--- src/rtl/matrix_mem_writer_if.sv ---
// Memory write port of the matrix writer.
// The writer drives a word address and a packed data word with a write
// request, and the memory answers with ready in the cycle it takes the word.
interface matrix_mem_writer_if #(
    parameter int ADDR_WIDTH = 16,
    parameter int DATA_WIDTH = 32
);
    logic                  we;
    logic [ADDR_WIDTH-1:0] addr;
    logic [DATA_WIDTH-1:0] wdata;
    logic                  ready;

    modport master (output we, output addr, output wdata, input ready);
    modport slave  (input we, input addr, input wdata, output ready);
endinterface

--- src/rtl/matrix_mem_writer.sv ---
// Downstream stage of the matrix normalizer.
// On start it snapshots the SIZE x SIZE matrix, packs the elements row-major
// and little-endian into memory words, and writes them one per accepted
// handshake. It also reports a per-frame byte checksum and a frame count.
module matrix_mem_writer #(
    parameter int WIDTH          = 8,
    parameter int SIZE           = 10,
    parameter int BYTES_PER_WORD = 4,
    parameter int ADDR_WIDTH     = 16,
    parameter int BASE_ADDR      = 0
) (
    input  logic                                i_clk,
    input  logic                                i_reset,
    input  logic                                i_start,
    input  logic [0:SIZE-1][0:SIZE-1][WIDTH-1:0] i_matrix,
    matrix_mem_writer_if.master                 mem_bus,
    output logic                                o_busy,
    output logic                                o_done,
    output logic [15:0]                         o_checksum,
    output logic [7:0]                          o_frame_count
);

    localparam int NELEM  = SIZE * SIZE;
    localparam int NWORDS = (NELEM + BYTES_PER_WORD - 1) / BYTES_PER_WORD;
    localparam int BUF_N  = NWORDS * BYTES_PER_WORD;
    localparam int BUF_W  = (BUF_N > 1) ? $clog2(BUF_N) : 1;
    localparam int IDX_W  = $clog2(NWORDS + 1);
    localparam int WORD_W = WIDTH * BYTES_PER_WORD;

    localparam logic [IDX_W-1:0]      LAST_IDX = IDX_W'(NWORDS - 1);
    localparam logic [ADDR_WIDTH-1:0] BASE     = ADDR_WIDTH'(BASE_ADDR);

    typedef enum logic {
        S_IDLE,
        S_WRITE
    } state_t;

    state_t                  r_state;

    // The buffer is padded to a whole number of words; pad slots hold zero
    // so the last word's unused lanes come out as zero without extra logic.
    logic [WIDTH-1:0]        r_buf     [0:BUF_N-1];
    logic [WIDTH-1:0]        w_capElem [0:BUF_N-1];

    logic [WORD_W-1:0]       w_firstWord;
    logic [WORD_W-1:0]       w_nextWord;
    logic [IDX_W-1:0]        w_nextIdx;
    logic [BUF_W-1:0]        w_nextBase;
    logic [15:0]             w_wordSum;

    logic                    r_we;
    logic [ADDR_WIDTH-1:0]   r_addr;
    logic [WORD_W-1:0]       r_wdata;
    logic [IDX_W-1:0]        r_wordIdx;
    logic [15:0]             r_sum;
    logic                    r_busy;
    logic                    r_done;
    logic [15:0]             r_checksum;
    logic [7:0]              r_frameCount;

    // Flatten the incoming matrix row-major into the padded element order.
    always_comb begin
        for (int e = 0; e < BUF_N; e++) begin
            if (e < NELEM) begin
                w_capElem[e] = i_matrix[e / SIZE][e % SIZE];
            end else begin
                w_capElem[e] = '0;
            end
        end
    end

    // Word 0 comes straight from the input so it can be presented in the cycle after start.
    always_comb begin
        w_firstWord = '0;
        for (int l = 0; l < BYTES_PER_WORD; l++) begin
            w_firstWord[l*WIDTH +: WIDTH] = w_capElem[l];
        end
    end

    // Following words are read from the captured buffer, element k*BPW in the low lane.
    always_comb begin
        w_nextIdx  = r_wordIdx + 1'b1;
        w_nextBase = BUF_W'(w_nextIdx) * BUF_W'(BYTES_PER_WORD);
        w_nextWord = '0;
        for (int l = 0; l < BYTES_PER_WORD; l++) begin
            w_nextWord[l*WIDTH +: WIDTH] = r_buf[w_nextBase + BUF_W'(l)];
        end
    end

    // Sum of the lanes of the word on the bus; pad lanes are zero so they add nothing.
    always_comb begin
        w_wordSum = '0;
        for (int l = 0; l < BYTES_PER_WORD; l++) begin
            w_wordSum = w_wordSum + 16'(r_wdata[l*WIDTH +: WIDTH]);
        end
    end

    // Snapshot the matrix on an accepted start; later input changes cannot reach the frame.
    always_ff @(posedge i_clk) begin
        if (r_state == S_IDLE && i_start) begin
            r_buf <= w_capElem;
        end
    end

    // Frame sequencer: present each word until accepted, then finish with done and the checksum.
    always_ff @(posedge i_clk) begin
        if (i_reset) begin
            r_state      <= S_IDLE;
            r_we         <= 1'b0;
            r_addr       <= BASE;
            r_wdata      <= '0;
            r_wordIdx    <= '0;
            r_sum        <= '0;
            r_busy       <= 1'b0;
            r_done       <= 1'b0;
            r_checksum   <= '0;
            r_frameCount <= '0;
        end else begin
            r_done <= 1'b0;
            case (r_state)
                S_IDLE: begin
                    if (i_start) begin
                        r_wdata   <= w_firstWord;
                        r_addr    <= BASE;
                        r_we      <= 1'b1;
                        r_busy    <= 1'b1;
                        r_wordIdx <= '0;
                        r_sum     <= '0;
                        r_state   <= S_WRITE;
                    end
                end
                S_WRITE: begin
                    if (r_we && mem_bus.ready) begin
                        if (r_wordIdx < LAST_IDX) begin
                            r_sum     <= r_sum + w_wordSum;
                            r_wordIdx <= w_nextIdx;
                            r_addr    <= r_addr + 1'b1;
                            r_wdata   <= w_nextWord;
                        end else begin
                            r_sum        <= r_sum + w_wordSum;
                            r_checksum   <= r_sum + w_wordSum;
                            r_frameCount <= r_frameCount + 1'b1;
                            r_we         <= 1'b0;
                            r_busy       <= 1'b0;
                            r_done       <= 1'b1;
                            r_state      <= S_IDLE;
                        end
                    end
                end
                default: begin
                    r_state <= S_IDLE;
                end
            endcase
        end
    end

    assign mem_bus.we    = r_we;
    assign mem_bus.addr  = r_addr;
    assign mem_bus.wdata = r_wdata;
    assign o_busy        = r_busy;
    assign o_done        = r_done;
    assign o_checksum    = r_checksum;
    assign o_frame_count = r_frameCount;

endmodule

--- src/flat_wrapper.sv ---
// flat-port wrapper written by rule: the top's interface ports become plain ports
module matrix_mem_writer_flat 
#(
    parameter int WIDTH          = 8,
    parameter int SIZE           = 10,
    parameter int BYTES_PER_WORD = 4,
    parameter int ADDR_WIDTH     = 16,
    parameter int BASE_ADDR      = 0
)
  (i_clk, i_reset, i_start, i_matrix, o_busy, o_done, o_checksum, o_frame_count, mem_bus_we, mem_bus_addr, mem_bus_wdata, mem_bus_ready);
  matrix_mem_writer_if #(.ADDR_WIDTH(ADDR_WIDTH)) mem_bus_i ();
  input  logic i_clk;
  input  logic i_reset;
  input  logic i_start;
  input  logic [0:SIZE-1][0:SIZE-1][WIDTH-1:0] i_matrix;
  output logic o_busy;
  output logic o_done;
  output logic [15:0] o_checksum;
  output logic [7:0] o_frame_count;
  output wire logic [$bits(mem_bus_i.we)-1:0] mem_bus_we;
  output wire logic [$bits(mem_bus_i.addr)-1:0] mem_bus_addr;
  output wire logic [$bits(mem_bus_i.wdata)-1:0] mem_bus_wdata;
  input wire logic [$bits(mem_bus_i.ready)-1:0] mem_bus_ready;
  assign mem_bus_we = mem_bus_i.we;
  assign mem_bus_addr = mem_bus_i.addr;
  assign mem_bus_wdata = mem_bus_i.wdata;
  assign mem_bus_i.ready = mem_bus_ready;
  matrix_mem_writer #(.WIDTH(WIDTH), .SIZE(SIZE), .BYTES_PER_WORD(BYTES_PER_WORD), .ADDR_WIDTH(ADDR_WIDTH), .BASE_ADDR(BASE_ADDR)) u_core (.i_clk(i_clk), .i_reset(i_reset), .i_start(i_start), .i_matrix(i_matrix), .mem_bus(mem_bus_i), .o_busy(o_busy), .o_done(o_done), .o_checksum(o_checksum), .o_frame_count(o_frame_count));
endmodule
--- config.mk ---
export PLATFORM = asap7
export DESIGN_NAME = matrix_mem_writer_flat
export DESIGN_NICKNAME = d
export VERILOG_FILES = /design/src/rtl/matrix_mem_writer_if.sv /design/src/rtl/matrix_mem_writer.sv /design/src/flat_wrapper.sv
export SDC_FILE = /design/constraint.sdc
export NUM_CORES = 1
export LEC_CHECK = 0
export ABC_AREA = 0
export BUFFER_PORTS_ARGS = -buffer_cell BUFx4_ASAP7_75t_R
export CAP_MARGIN = 10
export CORE_UTILIZATION = 51
export CORNER = WC
export CTS_CLUSTER_DIAMETER = 15
export DETAILED_ROUTE_END_ITERATION = 7
export PLACE_DENSITY_LB_ADDON = 0.2
export SLEW_MARGIN = 10
export SYNTH_ARGS = -nofsm -noshare
export SYNTH_HDL_FRONTEND = slang
export SYNTH_SLANG_ARGS = --single-unit
--- constraint.sdc ---
# times in ps, capacitances in fF
create_clock -name i_clk -period 1083 [get_ports i_clk]
set_input_delay 324.9 -clock i_clk [delete_from_list [all_inputs] [get_ports i_clk]]
set_output_delay 324.9 -clock i_clk [all_outputs]
set_load 2 [all_outputs]
--- asap7_excerpts/config.mk ---
# Excerpt of asap7/config.mk
# The design's config.mk overrides what is set with ?=.
export DONT_USE_CELLS          = *x1p*_ASAP7* *xp*_ASAP7*
export DONT_USE_CELLS          += SDF* ICG*
export IO_PLACER_H             ?= M4
export IO_PLACER_V             ?= M5
export PLACE_DENSITY ?= 0.60
export MIN_ROUTING_LAYER       ?= M2
export MIN_CLK_ROUTING_LAYER   ?= M4
export MAX_ROUTING_LAYER       ?= M7
--- asap7_excerpts/tech.lef ---
# Excerpt of asap7/lef/asap7_tech_1x_201209.lef
LAYER M1
  TYPE ROUTING ;
  DIRECTION VERTICAL ;
  PITCH 0.036 ;
  WIDTH 0.018 ;
END M1
LAYER M2
  TYPE ROUTING ;
  DIRECTION HORIZONTAL ;
  WIDTH 0.018 ;
  PITCH 0.045 0.036 ;
END M2
LAYER M3
  TYPE ROUTING ;
  DIRECTION VERTICAL ;
  PITCH 0.036 ;
  WIDTH 0.018 ;
END M3
LAYER M4
  TYPE ROUTING ;
  DIRECTION HORIZONTAL ;
  PITCH 0.048 ;
  WIDTH 0.024 ;
END M4
LAYER M5
  TYPE ROUTING ;
  DIRECTION VERTICAL ;
  PITCH 0.048 ;
  WIDTH 0.024 ;
END M5
LAYER M6
  TYPE ROUTING ;
  DIRECTION HORIZONTAL ;
  PITCH 0.064 ;
  WIDTH 0.032 ;
END M6
LAYER M7
  TYPE ROUTING ;
  DIRECTION VERTICAL ;
  PITCH 0.064 ;
  WIDTH 0.032 ;
  TYPE ROUTING ;
  DIRECTION VERTICAL ;
END M7
# Excerpt of asap7/lef/asap7sc7p5t_28_R_1x_220121a.lef
SITE asap7sc7p5t
  CLASS CORE ;
  SIZE 0.054 BY 0.270 ;
END asap7sc7p5t
--- asap7_excerpts/setRC.tcl ---
# Excerpt of asap7/setRC.tcl
# kohm/um and fF/um, for estimates until the routed wires are extracted.
set_layer_rc -layer M2 -resistance 4.62311E-02 -capacitance 1.84542E-01
set_layer_rc -layer M3 -resistance 3.63251E-02 -capacitance 1.53955E-01
set_layer_rc -layer M4 -resistance 2.03083E-02 -capacitance 1.89434E-01
set_layer_rc -layer M5 -resistance 1.93005E-02 -capacitance 1.71593E-01
set_layer_rc -layer M6 -resistance 1.18619E-02 -capacitance 1.76146E-01
set_layer_rc -layer M7 -resistance 1.25311E-02 -capacitance 1.47030E-01
set_wire_rc -signal -resistance 3.23151E-02 -capacitance 1.73323E-01
set_wire_rc -clock -resistance 5.13971E-02 -capacitance 1.44549E-01
--- asap7_excerpts/cells.lib ---
/* Excerpt of the cell library that the flow read, with its values unchanged. Cells: for some kinds
   of gate, the type with the most total area after synthesis of run 1. Some cells of the worst
   setup path after synthesis of run 1 are included. Delay tables are given for some arcs of that
   path, cut to the rows and columns near its slews and loads. Where several tables fit an arc's
   edges, the slowest sets its delay; tables that set no delay on this path are left out. The other
   tables are samples, cut to their first index points. Units and nominal conditions, the same in
   each file, are given once. Other cells, attributes and tables are omitted. */
/* asap7/lib/NLDM/asap7sc7p5t_AO_RVT_SS_nldm_211120.lib.gz */
library (asap7sc7p5t_AO_RVT_SS_nldm_211120) {
  delay_model : table_lookup;
  capacitive_load_unit (1,ff);
  leakage_power_unit : "1pW";
  time_unit : "1ps";
  voltage_unit : "1V";
  nom_temperature : 100;
  nom_voltage : 0.63;
  operating_conditions (PVT_0P63V_100C) {
    process : 1;
    temperature : 100;
    voltage : 0.63;
  }
  lu_table_template (delay_template_7x7_x1) {
    variable_1 : input_net_transition;
    variable_2 : total_output_net_capacitance;
  }
  cell (AO21x1_ASAP7_75t_R) {
    area : 0.08748;
    leakage_power () {
      value : 1595.57;
    }
    pin (Y) {
      direction : output;
      function : "(A1 * A2) + (B)";
      max_capacitance : 46.08;
    }
    pin (A1) {
      direction : input;
      capacitance : 0.514506;
      rise_capacitance : 0.514506;
      fall_capacitance : 0.50706;
    }
    pin (A2) {
      direction : input;
      capacitance : 0.528252;
      rise_capacitance : 0.528014;
      fall_capacitance : 0.528252;
    }
    pin (B) {
      direction : input;
      capacitance : 0.529141;
      rise_capacitance : 0.525341;
      fall_capacitance : 0.529141;
    }
  }
  cell (AO221x1_ASAP7_75t_R) {
    area : 0.1458;
    pin (Y) {
      direction : output;
      function : "(A1 * A2) + (B1 * B2) + (C)";
      max_capacitance : 46.08;
      timing () {
        related_pin : "C";
        timing_sense : positive_unate;
        timing_type : combinational;
        when : "(A1 * !A2 * !B1 * !B2)";
        cell_rise (delay_template_7x7_x1) {
          index_1 ("20, 40");
          index_2 ("0.72, 1.44");
          values ( \
            "30.7377, 35.8764", \
            "37.6827, 42.827" \
          );
        }
      }
    }
    pin (A1) {
      direction : input;
      capacitance : 0.437155;
      rise_capacitance : 0.434319;
      fall_capacitance : 0.437155;
    }
    pin (A2) {
      direction : input;
      capacitance : 0.404668;
      rise_capacitance : 0.403759;
      fall_capacitance : 0.404668;
    }
    pin (B1) {
      direction : input;
      capacitance : 0.483656;
      rise_capacitance : 0.483545;
      fall_capacitance : 0.483656;
    }
    pin (B2) {
      direction : input;
      capacitance : 0.451061;
      rise_capacitance : 0.451061;
      fall_capacitance : 0.44697;
    }
    pin (C) {
      direction : input;
      capacitance : 0.447895;
      rise_capacitance : 0.443705;
      fall_capacitance : 0.447895;
    }
  }
}
/* asap7/lib/NLDM/asap7sc7p5t_SEQ_RVT_SS_nldm_220123.lib */
library (asap7sc7p5t_SEQ_RVT_SS_nldm_220123) {
  power_lut_template (passive_power_template_7x1) {
    variable_1 : input_transition_time;
  }
  cell (DFFHQNx1_ASAP7_75t_R) {
    area : 0.2916;
    leakage_power () {
      value : 3148.24;
    }
    pin (QN) {
      direction : output;
      function : "IQN";
      max_capacitance : 46.08;
    }
    pin (CLK) {
      direction : input;
      capacitance : 0.446638;
      rise_capacitance : 0.446567;
      fall_capacitance : 0.446638;
      internal_power () {
        when : "(!D * !QN)";
        fall_power (passive_power_template_7x1) {
          index_1 ("5, 10");
          values ( \
            "0.451302, 0.449199" \
          );
        }
      }
    }
    pin (D) {
      direction : input;
      capacitance : 0.524726;
      rise_capacitance : 0.524726;
      fall_capacitance : 0.518657;
    }
    ff (IQN,IQNN) {
      clocked_on : "CLK";
      next_state : "!D";
    }
  }
}
/* asap7/lib/NLDM/asap7sc7p5t_SIMPLE_RVT_SS_nldm_211120.lib.gz */
library (asap7sc7p5t_SIMPLE_RVT_SS_nldm_211120) {
  lu_table_template (delay_template_7x7_x1) {
    variable_1 : input_net_transition;
    variable_2 : total_output_net_capacitance;
  }
  cell (AND5x1_ASAP7_75t_R) {
    area : 0.11664;
    pin (Y) {
      direction : output;
      function : "(A * B * C * D * E)";
      max_capacitance : 368.64;
      timing () {
        related_pin : "E";
        timing_sense : positive_unate;
        timing_type : combinational;
        cell_rise (delay_template_7x7_x1) {
          index_1 ("20, 40, 80");
          index_2 ("5.76, 11.52, 23.04");
          values ( \
            "94.8604, 132.645, 206.566", \
            "98.1136, 135.908, 209.819", \
            "103.575, 141.381, 215.307" \
          );
        }
      }
    }
    pin (A) {
      direction : input;
      capacitance : 0.481024;
      rise_capacitance : 0.479277;
      fall_capacitance : 0.481024;
    }
    pin (B) {
      direction : input;
      capacitance : 0.433086;
      rise_capacitance : 0.433086;
      fall_capacitance : 0.423627;
    }
    pin (C) {
      direction : input;
      capacitance : 0.431762;
      rise_capacitance : 0.431762;
      fall_capacitance : 0.420615;
    }
    pin (D) {
      direction : input;
      capacitance : 0.431474;
      rise_capacitance : 0.431474;
      fall_capacitance : 0.420947;
    }
    pin (E) {
      direction : input;
      capacitance : 0.469494;
      rise_capacitance : 0.469494;
      fall_capacitance : 0.456673;
    }
  }
  cell (NOR2x1_ASAP7_75t_R) {
    area : 0.08748;
    leakage_power () {
      value : 1352.53;
    }
    pin (Y) {
      direction : output;
      function : "(!A * !B)";
      max_capacitance : 46.08;
    }
    pin (A) {
      direction : input;
      capacitance : 0.940205;
      rise_capacitance : 0.913092;
      fall_capacitance : 0.940205;
    }
    pin (B) {
      direction : input;
      capacitance : 0.955654;
      rise_capacitance : 0.955654;
      fall_capacitance : 0.953931;
    }
  }
  cell (OR2x2_ASAP7_75t_R) {
    area : 0.08748;
    pin (Y) {
      direction : output;
      function : "(A) + (B)";
      max_capacitance : 92.16;
      timing () {
        related_pin : "A";
        timing_sense : positive_unate;
        timing_type : combinational;
        cell_fall (delay_template_7x7_x1) {
          index_1 ("40, 80");
          index_2 ("1.44, 2.88");
          values ( \
            "44.2834, 49.4875", \
            "52.104, 57.5934" \
          );
        }
      }
    }
    pin (A) {
      direction : input;
      capacitance : 0.473034;
      rise_capacitance : 0.464643;
      fall_capacitance : 0.473034;
    }
    pin (B) {
      direction : input;
      capacitance : 0.486821;
      rise_capacitance : 0.486821;
      fall_capacitance : 0.485815;
    }
  }
  cell (XNOR2x2_ASAP7_75t_R) {
    area : 0.16038;
    pin (Y) {
      direction : output;
      function : "(A * B) + (!A * !B)";
      max_capacitance : 92.16;
      timing () {
        related_pin : "B";
        timing_sense : negative_unate;
        timing_type : combinational;
        when : "!A";
        cell_rise (delay_template_7x7_x1) {
          index_1 ("80, 160, 320");
          index_2 ("1.44, 2.88, 5.76");
          values ( \
            "60.2124, 65.4359, 75.0696", \
            "70.7101, 75.972, 85.6014", \
            "83.8617, 89.1498, 98.8614" \
          );
        }
      }
    }
    pin (A) {
      direction : input;
      capacitance : 0.902191;
      rise_capacitance : 0.901377;
      fall_capacitance : 0.902191;
    }
    pin (B) {
      direction : input;
      capacitance : 0.858791;
      rise_capacitance : 0.858791;
      fall_capacitance : 0.773648;
    }
  }
}
## The excerpt's cells in the synthesized netlist of run 1

Cells by type:

| cell | number | area (um^2) |
|---|---|---|
| DFFHQNx1 | 896 | 261.274 |
| AO21x1 | 1045 | 91.417 |
| NOR2x1 | 810 | 70.859 |
| AO221x1 | 49 | 7.144 |
| OR2x2 | 65 | 5.686 |
| XNOR2x2 | 26 | 4.170 |
| AND5x1 | 2 | 0.233 |
| types not in the excerpt (39) | 1515 | 145.436 |
| all cells | 4408 | 586.218 |

## Worst setup path after synthesis of run 1, arc by arc

OpenSTA, ideal clock, no wires.

| start of the path | value |
|---|---|
| path type | register -> register |
| clock arrival at the launching flip-flop | 0.0 ps |

Arcs:

| cell | pins | edge in and out | input slew (ps) | output load (fF) | arc delay (ps) | output arrival (ps) |
|---|---|---|---|---|---|---|
| DFFHQNx1 | CLK->QN | rise->fall | 0.0 | 2.77 | 87.5 | 87.5 |
| OR2x2 | A->Y | fall->fall | 53.9 | 1.46 | 47.1 | 134.6 |
| MAJx2 | C->Y | fall->fall | 18.5 | 0.88 | 43.0 | 177.6 |
| MAJx2 | C->Y | fall->fall | 16.7 | 1.78 | 45.9 | 223.5 |
| MAJx2 | C->Y | fall->fall | 22.0 | 0.88 | 44.0 | 267.5 |
| MAJx2 | C->Y | fall->fall | 17.6 | 1.78 | 46.2 | 313.7 |
| MAJx2 | C->Y | fall->fall | 22.1 | 0.88 | 44.0 | 357.7 |
| MAJx2 | C->Y | fall->fall | 17.2 | 1.40 | 44.6 | 402.3 |
| FAx1 | CI->CON | fall->rise | 19.8 | 3.03 | 62.1 | 464.4 |
| FAx1 | CON->SN | rise->fall | 118.9 | 1.40 | 46.6 | 511.0 |
| FAx1 | CI->CON | fall->rise | 61.6 | 4.40 | 92.6 | 603.6 |
| FAx1 | CON->SN | rise->fall | 155.8 | 1.84 | 58.6 | 662.2 |
| FAx1 | B->CON | fall->rise | 78.5 | 4.26 | 99.2 | 761.4 |
| FAx1 | CON->SN | rise->fall | 154.5 | 3.20 | 74.4 | 835.8 |
| XNOR2x2 | B->Y | fall->rise | 110.5 | 1.39 | 64.0 | 899.8 |
| OA21x2 | B->Y | rise->rise | 24.4 | 2.31 | 39.8 | 939.6 |
| OA211x2 | A1->Y | rise->rise | 25.1 | 1.12 | 42.4 | 982.0 |
| BUFx6f | A->Y | rise->rise | 20.4 | 6.64 | 31.0 | 1013.0 |
| AND5x1 | E->Y | rise->rise | 22.0 | 0.44 | 60.3 | 1073.3 |
| AO221x1 | C->Y | rise->rise | 22.2 | 0.52 | 30.1 | 1103.4 |

| end of the path | value |
|---|---|
| data arrival time | 1103.4 ps |
| required time | 1053.3 ps |
| path slack | -50.1 ps |

==> results of run 1 <==
## metrics by stage
stage               cell area (µm²)  cells  hold slack [ps]  util (%)  worst slack [ps]
global placement                664   5291             83.2      58.1             -10.9
detailed placement              664   5291             83.2      58.1             -19.1
floorplan                       586   4408             73.5         -             -42.4
CTS                             686   5389             83.3      60.0              54.7
global route                    687   5391             84.9      60.1              10.5
finish                          687   5391             84.6      60.1              48.0
## worst max-delay path, stage by stage, from the launching register on
cell	delay [ps]
DFFHQNx1	81
OR2x2	44
MAJx2	44
MAJx2	47
MAJx2	45
MAJx2	47
MAJx2	45
MAJx2	46
FAx1	117
FAx1	99
FAx1	88
BUFx3	44
XNOR2x2	47
OA21x2	42
OA211x2	70
AND5x1	69
AO221x1	33
## cell families after synthesis
kind of cell | count (synthesis)
AOI/OAI and AO/OA | 1721
buffers and inverters | 525
adders and majority gates | 33
and+or+nand+nor | 1193
xor gates and xnor gates | 40
DFF | 896
## sequential cells by signal (all words and copies together), names as in the netlist
| signal | cells |
|---|---|
| u_core.r_wordIdx | 5 |
| u_core.r_sum | 16 |
| u_core.r_state | 1 |
| u_core.o_checksum | 16 |
| u_core.mem_bus.wdata | 32 |
| u_core.mem_bus.we | 1 |
| u_core.mem_bus.addr | 16 |
| u_core.o_done | 1 |
| u_core.o_frame_count | 8 |
| u_core.r_buf | 800 |
## power by group
part,total [W],internal (W),switching [W]
logic,0.000387,0.000222,0.000160
registers,0.000978,0.000906,0.0000695
clock network,0.000596,0.000318,0.000277
## worst max-delay path by stage
stage	end	slack, ps	cells after the start
3_5_place_dp	u_core.r_sum[15]	-19	15
5_1_grt	u_core.r_sum[14]	11	16
6_report	u_core.r_sum[15]	48	16
4_1_cts	u_core.r_sum[15]	55	16
3_3_place_gp	u_core.r_sum[15]	-11	15
2_1_floorplan	u_core.r_sum[14]	-42	16
## synthesized netlist by cell type (2+ instances only)
library cell,number,area (µm²)
OA22x2,20,2.92
OR2x2,65,5.69
AO22x1,65,8.53
BUFx6f,3,0.437
BUFx4f,3,0.350
AO221x1,49,7.14
INVx2,3,0.175
AND3x1,67,5.86
OA21x2,275,28.1
INVx1,131,5.73
OR5x1,2,0.233
AOI221x1,14,2.86
AO32x1,78,9.10
AND2x2,97,8.49
OA211x2,70,8.16
DFFHQNx1,896,261
BUFx3,26,2.27
AOI21x1,30,3.50
OA33x2,3,0.437
AOI211x1,9,1.57
BUFx2,357,26.0
NAND2x1,62,5.42
AND5x1,2,0.233
OR3x1,61,5.34
NOR2x1,810,70.9
OAI21x1,32,3.73
AOI22x1,3,0.437
AO222x2,4,0.700
AO33x2,4,0.583
AND4x1,16,1.63
MAJx2,14,1.84
AO21x1,1045,91.4
XOR2x2,9,1.44
OAI22x1,17,2.48
FAx1,19,3.88
XNOR2x2,26,4.17
OR4x1,8,0.816
XNOR2x1,5,0.875
## cell type report
| class | instances | area, µm² |
|---|---|---|
| flip-flops and latches | 896 | 261 |
| repair buffers | 964 | 98.2 |
| clock buffers | 87 | 21.1 |
| well taps | 313 | 9.13 |
| clock inverters | 9 | 1.34 |
| fillers | 6094 | 456 |
| inverters | 135 | 6.09 |
| multi-input cells | 2987 | 290 |
## metal layers
layer	GRT usage [%]	wire length (µm)	share of wire, %	vias to the layer above
M4	7.38	2760	15	692
M7	0.156	21	0.12	-
M6	0.00974	1	0.0055	4
M2	37.4	6390	35	23657
M1	-	-	-	16376
M5	6.86	1330	7.3	8
M3	28.9	7640	42	3265
## what timing repair did
action | in CTS | in global routing
hold endpoints to repair | 0 | 0
endpoints found under the setup margin | 3 | 0
setup buffers | 2 | 0
==> results.yml, run 1 <==
clock_network:
  worstSkewPairLatency_ps: 160
  cts_root_buf: "BUFx8"
  hold_buffers: 0
  cts_buffer_depth: 3
  clkTransAtPathRegs_ps: 25
  ctsResizeCount: 0
  cts_tree: "done"
  clock-sinks: 896
  cts_buffers: 51
  cts_max_level: 2
setup_path:
  r2r-end: "u_core.r_sum[15]"
  startpoint: "u_core.mem_bus.wdata[8]"
  r2r_start: "u_core.mem_bus.wdata[8]"
  cp-start-kind: "register"
  arrival_ps: 1165
  reg2regPathDepth: 16
  critPathCaptureType: "register"
  crit_required_ps: 1213
  crit_type: "reg2reg"
  rrSetupSlack_ps: 48
  crit_path_max_fanout: 10
floorplanning:
  num_rows: 125
  start_util_pct: 51.3
  die_w_um: 35.9
  dieArea_mm2: 0.00129
  fp.dieH_um: 35.9
  core_area_mm2: 0.00114
  ioPinCount: 879
synthesis:
  synth_comb_area_leader: "compound AO/OA/AOI/OAI gates"
  syn_area_um2: 586
  synthSimpleGateAreaFrac_pct: 17.9
  ys_seq_area_share_pct: 44.6
  async_flop_share_pct: 0
  synth_adder_area_share_pct: 0.975
  synth-xor-area-share_pct: 1.11
  avgSynthCellArea_um2: 0.133
  synthCells: 4408
  synthFlopType: "DFFHQNx1"
  ys_ff_latch: 896
  synth-compound-area-share_pct: 29.4
  synth_cell_types: 46
  ys_warn_count: 1
  synth_nets: 5231
grt:
  overflow: 0
  grt_usage_pct: 16.2
  grt_pass1_wl_um: 24900
  grt_start_max_net_pins: 105
  grt_pass1_vias: 38697
drt:
  drt_iter0_markers: 1460
  ant_nets: 0
  wl_um: 18100
  vias: 44002
  first_pass_iters: 4
  wl_per_cell_um: 3.36
  routed_via_density: 8.16
  drc_errors: 0
flow_run:
  drv_cap: 0
placement:
  hpwl_um: 13700
  place.gp.congestion: 0.612
  portBuffers: 878
sta:
  fin_crit_sh_pct: 95.6
  max_clock_freq_mhz: 966
  period_needed_ps: 1035
  hold_viol: 0
  finClkSkew_ps: 20.9
  rsz0062_at_grt: "false"
  setup_viol: 0
  slew_violations: 0
  fin_tns_setup_ps: 0
  tightest_slew_ps: 291
  slew_headroom_pct: 9.07
finish:
  area_growth_pct: 17.2
  nets: 5858
  final_cell_mix: "1045 x AO21x1, 892 x DFFHQNx1, 878 x BUFx4"
  drive_above_1_share_pct: 32.7
  final_common_cell: "AO21x1"
  n_antenna_cell: 0
power_and_ir_drop:
  ir_drop_v: 0.00186
  finalPower_w: 0.00196
  cellLeakagePower_nw: 8630
  power_density_mw_per_mm2: 2860
run_status:
  outcome: "finished, final reports clean"
worst_hold_path:
  whs_endpoint: "u_core.r_buf[790]"
  worstHoldStart: "u_core.r_buf[790]"
  min_path_type: "reg2reg"
  whs_path_depth: 1
Power figures use the tool's default switching activity.
==> run 2, diff against run 1 <==
Settings changed: ABC_AREA 0 to unset, CAP_MARGIN 10 to 25, CELL_PAD_IN_SITES_DETAIL_PLACEMENT set to 1, CELL_PAD_IN_SITES_GLOBAL_PLACEMENT set to 2, CORE_UTILIZATION 51 to 33.
==> run 2 against run 1 <==
  * Clock skew rose by 1.4 ps
  * Via count grew 0.43%
  * Sequential share of layout area fell by 0.19 points
  * Non-clock buffer count up 11
==> results.yml, run 2 (same netlist as run 1, synthesis figures left out) <==
clock_network:
  cts_max_level: 2
  worstSkewPairLatency_ps: 165
  ctsResizeCount: 0
  clock-sinks: 896
  clkTransAtPathRegs_ps: 26
  cts_buffer_depth: 3
  cts_buffers: 55
  cts_root_buf: "BUFx8"
  cts_tree: "done"
grt:
  grt_start_max_net_pins: 100
  grt_usage_pct: 12.5
  grt_pass1_vias: 39921
  grt_pass1_wl_um: 28700
  overflow: 0
sta:
  tightest_slew_ps: 267
  hold_viol: 0
  fin_crit_sh_pct: 96.5
  period_needed_ps: 1045
  finalHoldWorstSlack_ps: 76.8
  worst_slack_ps: 37.7
  max_clock_freq_mhz: 957
  setup_viol: 0
  fin_tns_setup_ps: 0
  finClkSkew_ps: 22.3
  slew_headroom_pct: 16.4
  rsz0062_at_grt: "false"
  slew_violations: 0
run_status:
  outcome: "finished, final reports clean"
placement:
  pre_cts_ws_ps: -34.0
  place.gp.congestion: 0.573
  portBuffers: 878
  dp.cells: 5377
  hpwl_um: 16300
  postPlaceCellArea_um2: 667
drt:
  ant_nets: 0
  routed_via_density: 8.06
  vias: 44190
  drt_iter0_markers: 1133
  wl_per_cell_um: 3.87
  drc_errors: 0
  first_pass_iters: 4
  wl_um: 21200
power_and_ir_drop:
  ir_drop_v: 0.00163
  power_frac_clock_pct: 31.1
  switching_share_pct: 26.0
  power_density_mw_per_mm2: 2880
  power.switching_w: 0.000516
  p_seq_share_pct: 49.2
  cellLeakagePower_nw: 8640
  combinationalPowerShare_pct: 19.6
  p_int_w: 0.00146
setup_path:
  crit_chain: "OR2x2 -> MAJx2 -> MAJx2 -> MAJx2 -> MAJx2 -> MAJx2 -> MAJx2 -> FAx1 -> FAx1 -> BUFx2 -> FAx1 -> BUFx3 -> XNOR2x2 -> OA21x2 -> OA211x2 -> AND5x1 -> AO221x1"
  cp-start-kind: "register"
  arrival_ps: 1181
  critPathCaptureType: "register"
  cp_slowest_cell: "FAx1"
  r2r_start: "u_core.mem_bus.wdata[8]"
  cpPeakStageDelay_ps: 119
  r2r-end: "u_core.r_sum[14]"
  path_common_cell: "MAJx2"
  crit_path_max_fanout: 10
  crit_type: "reg2reg"
  crit_required_ps: 1218
  rrSetupSlack_ps: 38
  reg2regPathDepth: 17
floorplanning:
  ioPinCount: 879
  start_util_pct: 33.3
  core_area_mm2: 0.00176
  num_rows: 155
  dieArea_mm2: 0.00195
  die_w_um: 44.1
  fp.dieH_um: 44.1
finish:
  nets: 5873
  fin_area_um2: 690
  fin_cells: 5482
  final_cell_mix: "1045 x AO21x1, 892 x DFFHQNx1, 878 x BUFx4"
  final_common_cell: "AO21x1"
  largest_reg_flops: 800
  top_register: "u_core.r_buf"
  n_antenna_cell: 0
  drive_above_1_share_pct: 32.9
  nFillCells: 10201
  area_growth_pct: 17.8
flow_run:
  drv_cap: 0
worst_hold_path:
  worstHoldStart: "u_core.r_buf[779]"
  min_path_type: "reg2reg"
  whs_endpoint: "u_core.r_buf[779]"
  whs_path_depth: 1
[run 2: cell types whose count changed in the layout (fill, tap and decap cells not counted), sizes merged]
cell / before / now
BUF: 1051 / 1066
CKINVDC: 2 / 1
INV: 142 / 144
[run 2: per-layer routing]
layer / up-vias / wire length [µm] / global-route usage, %
M5: 14 / 1610 / 5.65
M4: 694 / 2010 / 4.82
M6: 2 / 1 / 0
M7: - / 0 / 0
M1: 16409 / - / -
M3: 2317 / 8860 / 22.3
M2: 24754 / 8700 / 29.4
[run 2: how the worst max path moves through the flow]
stage	end	from	slack [ps]
after detailed placement	u_core.r_sum[15]	u_core.mem_bus.wdata[8]	-34
after CTS	u_core.r_sum[15]	u_core.mem_bus.wdata[8]	39
after global routing	u_core.r_sum[14]	u_core.mem_bus.wdata[8]	3
after floorplan	u_core.r_sum[14]	u_core.mem_bus.wdata[0]	-42
final	u_core.r_sum[14]	u_core.mem_bus.wdata[8]	38
after global placement	u_core.r_sum[15]	u_core.mem_bus.wdata[8]	-16
[run 2: per-stage QoR]
| step | util [%] | power [W] |
|---|---|---|
| 2_1_floorplan | - | 0.00127 |
| 3_3_place_gp | 37.8 | 0.00139 |
| 3_5_place_dp | 37.8 | 0.00139 |
| 4_1_cts | 39.1 | 0.00200 |
| 5_1_grt | 39.2 | 0.00204 |
| 6_report | 39.2 | 0.00198 |
[run 2: critical path, delay by kind of cell (launching register included)]
kind	cells	cell delay [ps]
fa+ha+maj	9	546
buf+inv	2	86
xor+xnor	1	47
simple gates	2	114
compound gates	3	143
flops	1	84
[run 2: timing repair]
action | CTS | global route
setup endpoints to repair | 10 | 0
hold buffers | 0 | 0
setup buffers | 2 | 0
[run 2: power by group through the flow]
| stage | clock (W) | sequential [W] | combinational [W] |
|---|---|---|---|
| 3_5_place_dp | 0 | 0.000999 | 0.000388 |
| 6_report | 0.000618 | 0.000977 | 0.000390 |
| 5_1_grt | 0.000650 | 0.000983 | 0.000409 |
| 3_3_place_gp | 0 | 0.000999 | 0.000386 |
| 2_1_floorplan | 0 | 0.000991 | 0.000283 |
| 4_1_cts | 0.000627 | 0.000977 | 0.000391 |
[run 2: area by class of cell]
cell class / instances / area, µm² / share of cell area, %
clock buffer: 91 / 21.9 / 3.17
clock inverter: 10 / 1.18 / 0.171
inverter: 135 / 6.09 / 0.883
multi-input combinational: 2987 / 290 / 42.0
sequential: 896 / 261 / 37.9
tap: 388 / 11.3 / 1.64
timing repair buffer: 975 / 98.8 / 14.3
==> run 3, diff against run 2 <==
Settings changed: CTS_CLUSTER_SIZE set to 10, GPL_TIMING_DRIVEN set to 0.
==> run 3 against run 2 <==
  * Worst hold slack gained 1.6 ps
  * Via count grew 17%
  * Global-route usage grew 4.6 points
  * Combinational power grew 6.4%
  * Cell area grew 4.4%
  * Total power grew 12%
  * Die area is the same
  * Maximum frequency shrank 1.7%
  * First-iteration DRC count shrank 6.9%
  * Critical path type unchanged
==> results.yml, run 3 (same netlist as run 1, synthesis figures left out) <==
sta:
  setup_viol: 0
  finalHoldWorstSlack_ps: 78.4
  hold_viol: 0
  tightest_slew_ps: 217
  finClkSkew_ps: 25.5
  slew_headroom_pct: 32.3
  slew_violations: 0
  max_clock_freq_mhz: 940
  period_needed_ps: 1063
  rsz0062_at_grt: "true"
  fin_crit_sh_pct: 98.2
grt:
  grt_pass1_wl_um: 36800
  grt_pass1_vias: 44059
  grt_start_max_net_pins: 15
  overflow: 0
  grt_usage_pct: 17.2
setup_path:
  path_common_cell: "MAJx2"
  cp_slowest_cell: "FAx1"
  cpPeakStageDelay_ps: 107
  crit_required_ps: 1229
  crit_type: "reg2reg"
  path_buf_inv: 3
  cp-start-kind: "register"
  critPathCaptureType: "register"
  arrival_ps: 1209
  crit_path_max_fanout: 5
  crit_chain: "OR2x2 -> MAJx2 -> MAJx2 -> MAJx2 -> MAJx2 -> MAJx2 -> MAJx2 -> FAx1 -> FAx1 -> FAx1 -> BUFx3 -> XNOR2x2 -> OA21x2 -> OA211x2 -> BUFx6f -> OR2x2 -> AO32x1 -> BUFx3"
  critPathTopFamily: "adder cells"
floorplanning:
  num_rows: 155
  ioPinCount: 879
  dieArea_mm2: 0.00195
  core_area_mm2: 0.00176
  fp.dieH_um: 44.1
  start_util_pct: 33.3
  die_w_um: 44.1
finish:
  drive_above_1_share_pct: 36.7
  nFillCells: 10524
  largest_reg_flops: 800
  nets: 6217
  n_antenna_cell: 0
  top_register: "u_core.r_buf"
  utilization_pct: 40.9
  fin_area_um2: 721
  final_cell_mix: "1045 x AO21x1, 896 x DFFHQNx1, 877 x BUFx4"
  area_growth_pct: 23.0
  final_common_cell: "AO21x1"
run_status:
  outcome: "finished, final reports clean"
drt:
  drt_iter0_markers: 1055
  drc_errors: 0
  ant_nets: 0
  wl_m3_um: 12500
  dr_wl_m4_um: 3670
  wl_m2_um: 10900
  vias: 51729
  first_pass_iters: 4
  wl_per_cell_um: 5.03
  wl_um: 29100
  routed_via_density: 8.94
worst_hold_path:
  min_path_type: "reg2reg"
clock_network:
  cts_root_buf: "BUFx8"
  cts_max_level: 3
  cts_buffer_depth: 3
  clock-sinks: 896
  cts_tree: "done"
  clkTransAtPathRegs_ps: 19
  worstSkewPairLatency_ps: 174
  cts_buffers: 99
placement:
  postPlaceCellArea_um2: 687
  place.gp.congestion: 0.651
  portBuffers: 877
  hpwl_um: 23200
power_and_ir_drop:
  ir_drop_v: 0.00169
  cellLeakagePower_nw: 9270
  power_density_mw_per_mm2: 3080
flow_run:
  drv_cap: 0
## run 3: layout make-up
| cell class | count | area (µm²) | area share, % |
|---|---|---|---|
| plain buffers | 388 | 29.2 | 4.05 |
| clock buffers | 100 | 30.8 | 4.27 |
| clock inverters | 7 | 2.35 | 0.326 |
| inverters | 135 | 5.98 | 0.829 |
| multi-input cells | 2987 | 290 | 40.2 |
| flip-flops and latches | 896 | 261 | 36.2 |
| well taps | 388 | 11.3 | 1.57 |
| repair buffers | 887 | 90.3 | 12.5 |
## run 3: report_power, final
group | total [W] | internal (W) | switching [W] | leakage [nW]
combinational | 0.000415 | 0.000227 | 0.000182 | 5890
clock | 0.000814 | 0.000483 | 0.000330 | 702
sequential | 0.000994 | 0.000911 | 0.0000799 | 2680
total | 0.00222 | 0.00162 | 0.000592 | 9270
## run 3: routing by layer
| metal | vias up | global-route usage, % | share of wire (%) |
|---|---|---|---|
| M5 | 26 | 6.93 | 6.7 |
| M3 | 4285 | 31.5 | 43 |
| M4 | 898 | 7.85 | 13 |
| M6 | 13 | 0.220 | 0.15 |
| M1 | 17057 | - | - |
| M2 | 29450 | 38.4 | 37 |
| M7 | - | 0.0509 | 0.093 |
## run 3: timing repair
action,CTS,global route
setup buffers,6,3
setup endpoints to repair,18,11
hold buffers,0,0
gates resized for setup,0,5
cloned,0,1
pin swaps,3,6
## run 3: final timing paths
check             depth (start not counted)  slack, ps                     to                     from
setup / recovery                         18         20  u_core.o_checksum[13]  u_core.mem_bus.wdata[0]
hold / removal                            1         78      u_core.r_buf[790]        u_core.r_buf[790]
setup reg to reg                         18         20  u_core.o_checksum[13]  u_core.mem_bus.wdata[0]
hold reg to reg                           1         78      u_core.r_buf[790]        u_core.r_buf[790]
## run 3: per-stage QoR
step / total power (W) / setup WS [ps] / std cells / setup TNS [ps]
finish: 0.00222 / 19.6 / 5788 / 0
global route: 0.00227 / -16.9 / 5788 / -76.4
CTS: 0.00222 / 9.47 / 5786 / 0
detailed placement: 0.00142 / -144 / 5673 / -2007
global placement: 0.00142 / -135 / 5673 / -1870
floorplan: 0.00127 / -42.4 / 4408 / -313
